File: config.mk
export PLATFORM = ihp-sg13g2
export DESIGN_NAME = switch_debounce_array_flat
export DESIGN_NICKNAME = d
export VERILOG_FILES = /design/src/rtl/switch_debounce_array_if.sv /design/src/rtl/switch_debounce_array.sv /design/src/flat_wrapper.sv
export SDC_FILE = /design/constraint.sdc
export NUM_CORES = 1
export LEC_CHECK = 0
export ABC_AREA = 1
export BUFFER_PORTS_ARGS = -buffer_cell sg13g2_buf_1
export CAP_MARGIN = 5
export CORE_ASPECT_RATIO = 1.75
export CORE_UTILIZATION = 50
export CTS_BUF_LIST = sg13g2_buf_4
export DETAILED_ROUTE_END_ITERATION = 8
export PLACE_DENSITY = 0.79
export SETUP_SLACK_MARGIN = 0.4
export SLEW_MARGIN = 30
export SYNTH_ARGS = -nofsm -noshare
export SYNTH_HDL_FRONTEND = slang
export SYNTH_SLANG_ARGS = --single-unit
File: constraint.sdc
create_clock -name i_Clk -period 2.4 [get_ports i_Clk]
set_clock_uncertainty 0.2 [all_clocks]
set_input_delay 0.36 -clock i_Clk [delete_from_list [all_inputs] [get_ports i_Clk]]
set_output_delay 0.36 -clock i_Clk [all_outputs]
set_load 0.01 [all_outputs]
File: src/rtl/switch_debounce_array_if.sv
// Switch bundle between a debouncer and its consumer: raw levels in, conditioned levels and pulses out.
interface switch_debounce_array_if #(
  parameter int NUM_CH = 4
);
  logic [NUM_CH-1:0] i_Switch;
  logic [NUM_CH-1:0] o_Level;
  logic [NUM_CH-1:0] o_Rise;
  logic [NUM_CH-1:0] o_Fall;
  logic [NUM_CH-1:0] o_Toggle;
  logic [NUM_CH-1:0] o_Hold;

  modport master (
    output i_Switch,
    input  o_Level, o_Rise, o_Fall, o_Toggle, o_Hold
  );

  modport slave (
    input  i_Switch,
    output o_Level, o_Rise, o_Fall, o_Toggle, o_Hold
  );
endinterface

File: src/rtl/switch_debounce_array.sv
// Per-channel switch conditioner: 2-flop sync, debounce counter, edge/toggle/hold pulses.
// Latency: level follows a clean step DEBOUNCE_LIMIT+1 edges after first sampling; no backpressure, every output registered.
module switch_debounce_array #(
  parameter int NUM_CH          = 4,
  parameter int DEBOUNCE_LIMIT  = 250000,
  parameter int HOLD_LIMIT      = 25000000,
  parameter int TOGGLE_ON_PRESS = 0
) (
  input  logic                    i_Clk,
  input  logic                    i_Reset,
  switch_debounce_array_if.slave  sw
);

  localparam int DB_W = $clog2(DEBOUNCE_LIMIT);
  localparam int HD_W = $clog2(HOLD_LIMIT);
  localparam logic [DB_W-1:0] DB_MAX = DB_W'(DEBOUNCE_LIMIT - 1);
  localparam logic [HD_W-1:0] HD_MAX = HD_W'(HOLD_LIMIT - 1);

  logic [NUM_CH-1:0] sync1_q, sync1_d;
  logic [NUM_CH-1:0] sync2_q, sync2_d;
  logic [NUM_CH-1:0] level_q, level_d;
  logic [NUM_CH-1:0] rise_q, rise_d;
  logic [NUM_CH-1:0] fall_q, fall_d;
  logic [NUM_CH-1:0] toggle_q, toggle_d;
  logic [NUM_CH-1:0] hold_q, hold_d;
  logic [NUM_CH-1:0] fired_q, fired_d;
  logic [DB_W-1:0]   db_cnt_q [NUM_CH];
  logic [DB_W-1:0]   db_cnt_d [NUM_CH];
  logic [HD_W-1:0]   hd_cnt_q [NUM_CH];
  logic [HD_W-1:0]   hd_cnt_d [NUM_CH];

  always_comb begin
    sync1_d  = sw.i_Switch;
    sync2_d  = sync1_q;
    level_d  = level_q;
    rise_d   = '0;
    fall_d   = '0;
    toggle_d = toggle_q;
    hold_d   = '0;
    fired_d  = fired_q;
    for (int i = 0; i < NUM_CH; i++) begin
      db_cnt_d[i] = '0;
      hd_cnt_d[i] = hd_cnt_q[i];
      if (sync2_q[i] != level_q[i]) begin
        if (db_cnt_q[i] == DB_MAX) begin
          level_d[i] = sync2_q[i];
          rise_d[i]  = sync2_q[i];
          fall_d[i]  = ~sync2_q[i];
        end else begin
          db_cnt_d[i] = db_cnt_q[i] + 1'b1;
        end
      end
      if ((TOGGLE_ON_PRESS != 0) ? rise_d[i] : fall_d[i]) begin
        toggle_d[i] = ~toggle_q[i];
      end
      // Counter parks at its max; fired_q keeps the pulse to one per press.
      if (!level_q[i]) begin
        hd_cnt_d[i] = '0;
        fired_d[i]  = 1'b0;
      end else if (hd_cnt_q[i] != HD_MAX) begin
        hd_cnt_d[i] = hd_cnt_q[i] + 1'b1;
      end else if (!fired_q[i]) begin
        hold_d[i]  = 1'b1;
        fired_d[i] = 1'b1;
      end
    end
  end

  always_ff @(posedge i_Clk) begin
    if (i_Reset) begin
      sync1_q  <= '0;
      sync2_q  <= '0;
      level_q  <= '0;
      rise_q   <= '0;
      fall_q   <= '0;
      toggle_q <= '0;
      hold_q   <= '0;
      fired_q  <= '0;
      for (int i = 0; i < NUM_CH; i++) begin
        db_cnt_q[i] <= '0;
        hd_cnt_q[i] <= '0;
      end
    end else begin
      sync1_q  <= sync1_d;
      sync2_q  <= sync2_d;
      level_q  <= level_d;
      rise_q   <= rise_d;
      fall_q   <= fall_d;
      toggle_q <= toggle_d;
      hold_q   <= hold_d;
      fired_q  <= fired_d;
      for (int i = 0; i < NUM_CH; i++) begin
        db_cnt_q[i] <= db_cnt_d[i];
        hd_cnt_q[i] <= hd_cnt_d[i];
      end
    end
  end

  assign sw.o_Level  = level_q;
  assign sw.o_Rise   = rise_q;
  assign sw.o_Fall   = fall_q;
  assign sw.o_Toggle = toggle_q;
  assign sw.o_Hold   = hold_q;

endmodule

File: src/flat_wrapper.sv
// flat-port wrapper written by rule: the top's interface ports become plain ports
module switch_debounce_array_flat 
#(
  parameter int NUM_CH          = 4,
  parameter int DEBOUNCE_LIMIT  = 250000,
  parameter int HOLD_LIMIT      = 25000000,
  parameter int TOGGLE_ON_PRESS = 0
)
  (i_Clk, i_Reset, sw_i_Switch, sw_o_Level, sw_o_Rise, sw_o_Fall, sw_o_Toggle, sw_o_Hold);
  switch_debounce_array_if #(.NUM_CH(NUM_CH)) sw_i ();
  input  logic i_Clk;
  input  logic i_Reset;
  input wire logic [$bits(sw_i.i_Switch)-1:0] sw_i_Switch;
  output wire logic [$bits(sw_i.o_Level)-1:0] sw_o_Level;
  output wire logic [$bits(sw_i.o_Rise)-1:0] sw_o_Rise;
  output wire logic [$bits(sw_i.o_Fall)-1:0] sw_o_Fall;
  output wire logic [$bits(sw_i.o_Toggle)-1:0] sw_o_Toggle;
  output wire logic [$bits(sw_i.o_Hold)-1:0] sw_o_Hold;
  assign sw_i.i_Switch = sw_i_Switch;
  assign sw_o_Level = sw_i.o_Level;
  assign sw_o_Rise = sw_i.o_Rise;
  assign sw_o_Fall = sw_i.o_Fall;
  assign sw_o_Toggle = sw_i.o_Toggle;
  assign sw_o_Hold = sw_i.o_Hold;
  switch_debounce_array #(.NUM_CH(NUM_CH), .DEBOUNCE_LIMIT(DEBOUNCE_LIMIT), .HOLD_LIMIT(HOLD_LIMIT), .TOGGLE_ON_PRESS(TOGGLE_ON_PRESS)) u_core (.i_Clk(i_Clk), .i_Reset(i_Reset), .sw(sw_i));
endmodule
# Word level (Yosys, flattened, before mapping)

Memories as Yosys holds them, arrays and structs flattened.
Cells that the tools add are included.

Register bits: 32
Memory bits (writable): 172
Input bits: 6
Word-level logic and storage cells: 128
Memories: 2

Memories:

| memory          | words | bits a word | read ports | clocked after memory_dff | write ports | RTL line                    | source |
|---|---|---|---|---|---|---|---|
| u_core.hd_cnt_q | 4     | 25          | 4          | 0                        | 4           | switch_debounce_array.sv:29 | `logic [HD_W-1:0] hd_cnt_q [NUM_CH];` |
| u_core.db_cnt_q | 4     | 18          | 4          | 0                        | 4           | switch_debounce_array.sv:27 | `logic [DB_W-1:0] db_cnt_q [NUM_CH];` |

Add/sub/neg operators: 8
Equal/unequal tests: 12
Multiplexer cells: 39
Bitwise gates (word level): 28
Reduce and logical (&&, ||, !) cells: 16

Operators with widths:

| cell                    | count |
|---|---|
| $mux W25                | 12 |
| $mux W18                | 12 |
| $add A25 B1 Y25 const B | 4 |
| $ne A25 B25 Y1 const B  | 4 |
| $add A18 B1 Y18 const B | 4 |
| $eq A18 B18 Y1 const B  | 4 |
| $reduce_or A3 Y1        | 8 |
| $not A1 Y1              | 20 |
| $mux W1                 | 15 |
| $or A1 B1 Y1            | 8 |
| $reduce_and A2 Y1       | 4 |
| $reduce_or A2 Y1        | 4 |
| $ne A1 B1 Y1            | 4 |

# Longest topological paths before layout

Depth after elaboration: 4
Gate-level depth with buffers: 20

# Least setup slack after synthesis

OpenSTA, ideal clock, no wires.

Path type: register to register
Start: memory u_core.hd_cnt_q[1][2] in the netlist's numbering
End: memory u_core.hd_cnt_q[1][24] in the netlist's numbering
Setup time: 0.121 ns
Arrival: 1.544 ns
Setup slack: 0.535 ns
Stages on the path, launching flop included: 17
Buffers on the path: 0
Path through: dfrbpq_1 nand3_1 nor2b_2 nand2_2 nor2_2 nand2_2 nor2b_2 nand2_2 nor2b_2 nand3_1 nor3_2 nand3_1 nor3_2 inv_2 nor2_2 nor2_1 nor2_1

RTL lines:

| item               | RTL line |
|---|---|
| start: declaration | switch_debounce_array.sv:29 |

==> metrics.csv <==
stage,metric,value,unit
sta,Period minus WS final,2.04,ns
grt,total grt overflow,0,
grt,pin count of the biggest net entering global routing,9,
drt,Pre-antenna DRT Iters,5,
cells_and_area,Synth-to-Final Area Change,20.0,%
sta,hold_ws,0.0392,ns
job,MaxCap Viol Count,0,
sta,Setup-failing EPs final,0,
placement,dpl hpwl,17.8,mm
sta,Total Neg Setup Slack,0,ns
logic_synthesis,"Top FF cell, synth",dfrbpq_1,
critical_path,maximum fanout along the worst path,4,
floorplan,initial core utilization,50.6,%
logic_synthesis,synth top area cells,"dfrbpq_1 (59%), nor2_1 (7.7%), nor3_1 (7.7%)",
floorplan,n_taps,0,
sta,worst slew pin tran,0.381,ns
logic_synthesis,Syn Inst Count,1057,
drt,vias per std cell,5.07,
floorplan,Die X-Extent,175,µm
drt,Metal2 Routed Length,15.8,mm
cells_and_area,n_diodes,0,
drt,Detailed Route WL,24.6,mm
critical_path,Critical Path Most Common Cell,buf_1,
min_path,Tightest Hold Check Type,in2reg,
pwr,IR Drop Worst-Case VDD,5010,µV
drt,DR top layer,Metal4,
floorplan,CORE AREA,0.0337,mm²
critical_path,WP buf/inv,9,
critical_path,r2r setup slk,0.36,ns
sta,Final Cycle Share,85.0,%
logic_synthesis,Cell variety after synth,29,
critical_path,Worst path depth,20,
logic_synthesis,Synth Area per Inst,16.1,µm²
critical_path,Crit Path Category,reg2reg,
drt,Residual DRC,0,
cts,Clock transition at path regs,0.05,ns
cells_and_area,Nets,1439,
critical_path,worst reg-to-reg path cell count,20,
critical_path,worst path cell trace,nand3_1 -> nor2b_2 -> nand2_2 -> nor2_2 -> nand2_2 -> nor2_2 -> nand2_2 -> nor2_2 -> buf_1 -> nand2_2 -> nor2_2 -> buf_1 -> buf_1 -> buf_1 -> buf_1 -> buf_1 -> buf_1 -> buf_1 -> buf_1 -> nor3_1,
drt,Routed WL per cell,17.0,µm
cells_and_area,area of the multi-input gates,0.00624,mm²
sta,Final Hold Viols,0,
placement,placed inst area,0.0188,mm²
cts,CTS root buffer,buf_4,
cts,CTS H-tree lvls,3,
sta,final count of pins violating max slew,0,
floorplan,Cell Rows,64,
cts,CTS tree,done,
critical_path,critical path endpoint category,flop,
cells_and_area,filler instances,1814,
critical_path,worst setup path start,u_core.hd_cnt_q[2][1]$_SDFFE_PP0P_,
logic_synthesis,yosys synthesis warning count,1,
logic_synthesis,sequential area share after synthesis,58.6,%
sta,Slew HR,84.8,%
critical_path,CP peak stage delay,0.20,ns
grt,GRT Util Overall,6.56,%
drt,vias post-DR,7332,
cells_and_area,Seq. cell area,0.0100,mm²
grt,vias in the first global route,6910,
critical_path,Critical Path AT,2.07,ns
drt,Metal3 WL post-DR,8.23,mm
logic_synthesis,most common cell in the synthesized netlist,dfrbpq_1,
sta,Peak Freq,490,MHz
critical_path,reg2reg start,u_core.hd_cnt_q[2][1]$_SDFFE_PP0P_,
critical_path,"Slowest-stage cell, CP",dfrbpq_2,
sta,final worst slack,0.360,ns
logic_synthesis,largest area contributor in the netlist,dfrbpq_1,
grt,global-route wire length before repair,39.3,mm
grt,antenna violations before repair,0,
critical_path,Setup crit end,u_core.hd_cnt_q[2][12]$_SDFFE_PP0P_,
critical_path,worst r2r dst,u_core.hd_cnt_q[2][12]$_SDFFE_PP0P_,
floorplan,Die ar.,0.0487,mm²
cts,Max clock buf depth,3,
logic_synthesis,Synth Register Bits,204,
cts,Skew-Pair Late Insertion Delay,0.36,ns
placement,IO buf count,25,
floorplan,die height,279,µm
sta,pins over their fanout limit,0,
critical_path,Worst EP required,2.43,ns
floorplan,Ports,26,
logic_synthesis,Netlist Area Pre-Place,0.0170,mm²
status,status,completed,
pwr,Leak,884,nW
drt,Final ANT Viol Nets,0,
critical_path,kind of cell adding the most delay to the critical path,simple AND/OR/NAND/NOR gates,
cts,CTS Buf Count,41,
logic_synthesis,Synth top cells by count,"dfrbpq_1 (204), nor2_1 (180), inv_1 (155), nor3_1 (144), nand2_1 (110)",
sta,RSZ-0062 raised after global routing,yes,
critical_path,type of origin of the critical path,flop,
drt,DR iter-0 viols,396,
logic_synthesis,Yosys top cell area share,58.6,%
drt,Metal4 wire len,577,µm
cells_and_area,fin area,0.0205,mm²
cts,Sink Count,204,
placement,gpl congestion,0.468,
cells_and_area,fraction of layout cells with a size suffix above 1,12.4,%
pwr,PD cells,298,mW/mm²
placement,dpl ws,0.262,ns
==> placed cells by master (no fill, tap or decap), types with 2 or more instances in the layout <==
cell	n
and2_2	2
nor2_1	173
inv_1	161
buf_2	5
nor2_2	16
and4_1	3
nand2b_1	4
nor2b_1	23
o21ai_1	17
nor3_2	19
nor4_1	19
and3_1	2
nor4_2	2
dlygate4sd3_1	5
tiehi	204
inv_4	2
inv_2	10
buf_1	137
nand3_1	19
dfrbpq_2	14
nand2_1	80
nand3b_1	4
xnor2_1	12
buf_4	43
a21oi_1	34
dfrbpq_1	190
nor3_1	140
nor2b_2	25
and2_1	10
nand2_2	40
nand4_1	28
==> through the flow <==
| step | util [%] | cells | power (mW) |
|---|---|---|---|
| final | 60.7 | 1447 | 6.10 |
| after global routing | 60.7 | 1447 | 6.25 |
| after CTS | 58.4 | 1372 | 6.12 |
| after detailed placement | 55.7 | 1293 | 4.71 |
| after global placement | 55.7 | 1293 | 4.71 |
| after floorplan | - | 1260 | 4.70 |
==> sequential cells by signal (all words and copies together) (netlist names) <==
name                count
u_core.sw.o_Fall        4
u_core.sw.o_Toggle      4
u_core.db_cnt_q        72
u_core.sync1_q          4
u_core.fired_q          4
u_core.sw.o_Rise        4
u_core.hd_cnt_q       100
u_core.sw.o_Hold        4
u_core.sw.o_Level       4
u_core.sync2_q          4
==> area by class of cell <==
class                   count  share of cell area (%)
repair buffers            149                    5.62
flip-flops and latches    204                    49.0
clock inverters            16                   0.506
clock buffers              41                    2.91
multi-input cells         676                    30.5
inverters                 157                    4.24
tie cells                 204                    7.24
==> how the worst min path moves through the flow <==
| stage | from | endpoint | slack [ns] | cells after the start |
|---|---|---|---|---|
| detailed placement | u_core.sync1_q[1]$_SDFF_PP0_ | u_core.sync2_q[1]$_SDFF_PP0_ | 0.05 | 1 |
| finish | i_Reset | u_core.sw.o_Fall[0]$_SDFF_PP0_ | 0.04 | 2 |
| floorplan | u_core.fired_q[1]$_SDFFE_PP0N_ | u_core.sw.o_Hold[1]$_SDFF_PP0_ | 0.03 | 1 |
| CTS | i_Reset | u_core.sync2_q[1]$_SDFF_PP0_ | 0.004 | 2 |
| global route | i_Reset | u_core.sw.o_Fall[0]$_SDFF_PP0_ | 0.006 | 2 |
| global placement | u_core.fired_q[3]$_SDFFE_PP0N_ | u_core.sw.o_Hold[3]$_SDFF_PP0_ | 0.05 | 1 |
==> power breakdown <==
group | internal [mW] | switching, mW
Clock | 0.658 | 0.785
Combinational | 0.0128 | 0.0510
Sequential | 4.59 | 0.00288
==> worst reg2reg max path, stage delays in order (launching register included) <==
cell      delay (ns)
dfrbpq_2        0.20
nand3_1         0.09
nor2b_2         0.08
nand2_2         0.08
nor2_2          0.11
nand2_2         0.07
nor2_2          0.08
nand2_2         0.06
nor2_2          0.09
buf_1           0.10
nand2_2         0.06
nor2_2          0.09
buf_1           0.09
buf_1           0.07
buf_1           0.07
buf_1           0.07
buf_1           0.06
buf_1           0.06
buf_1           0.07
buf_1           0.07
nor3_1          0.04
==> routing by layer <==
layer   track usage [%]  vias to the layer above
Metal5                0                        -
Metal4           0.0468                        0
Metal3             8.19                      108
Metal2             19.4                     3082
Metal1                -                     4142
==> cell families after synthesis <==
logic type                Yosys count  share of synthesized area, %
and+or+nand+nor                   611                          31.6
DFF                               204                          58.6
buffers and inverters             176                          5.86
AOI/OAI and AO/OA                  52                          2.77
xor gates and xnor gates           13                          1.11
other                               1                        0.0426
==> timing repair <==
| action | CTS | global route |
|---|---|---|
| endpoints found under the setup margin | 29 | 44 |
| endpoints found under the hold margin | 4 | 1 |
| pin swaps | 13 | 41 |
| hold buffers | 4 | 1 |
| setup buffers | 18 | 74 |
| resized for setup | 5 | 66 |
| gates cloned | 0 | 0 |
No activity file was read; power rests on OpenSTA's default activity.
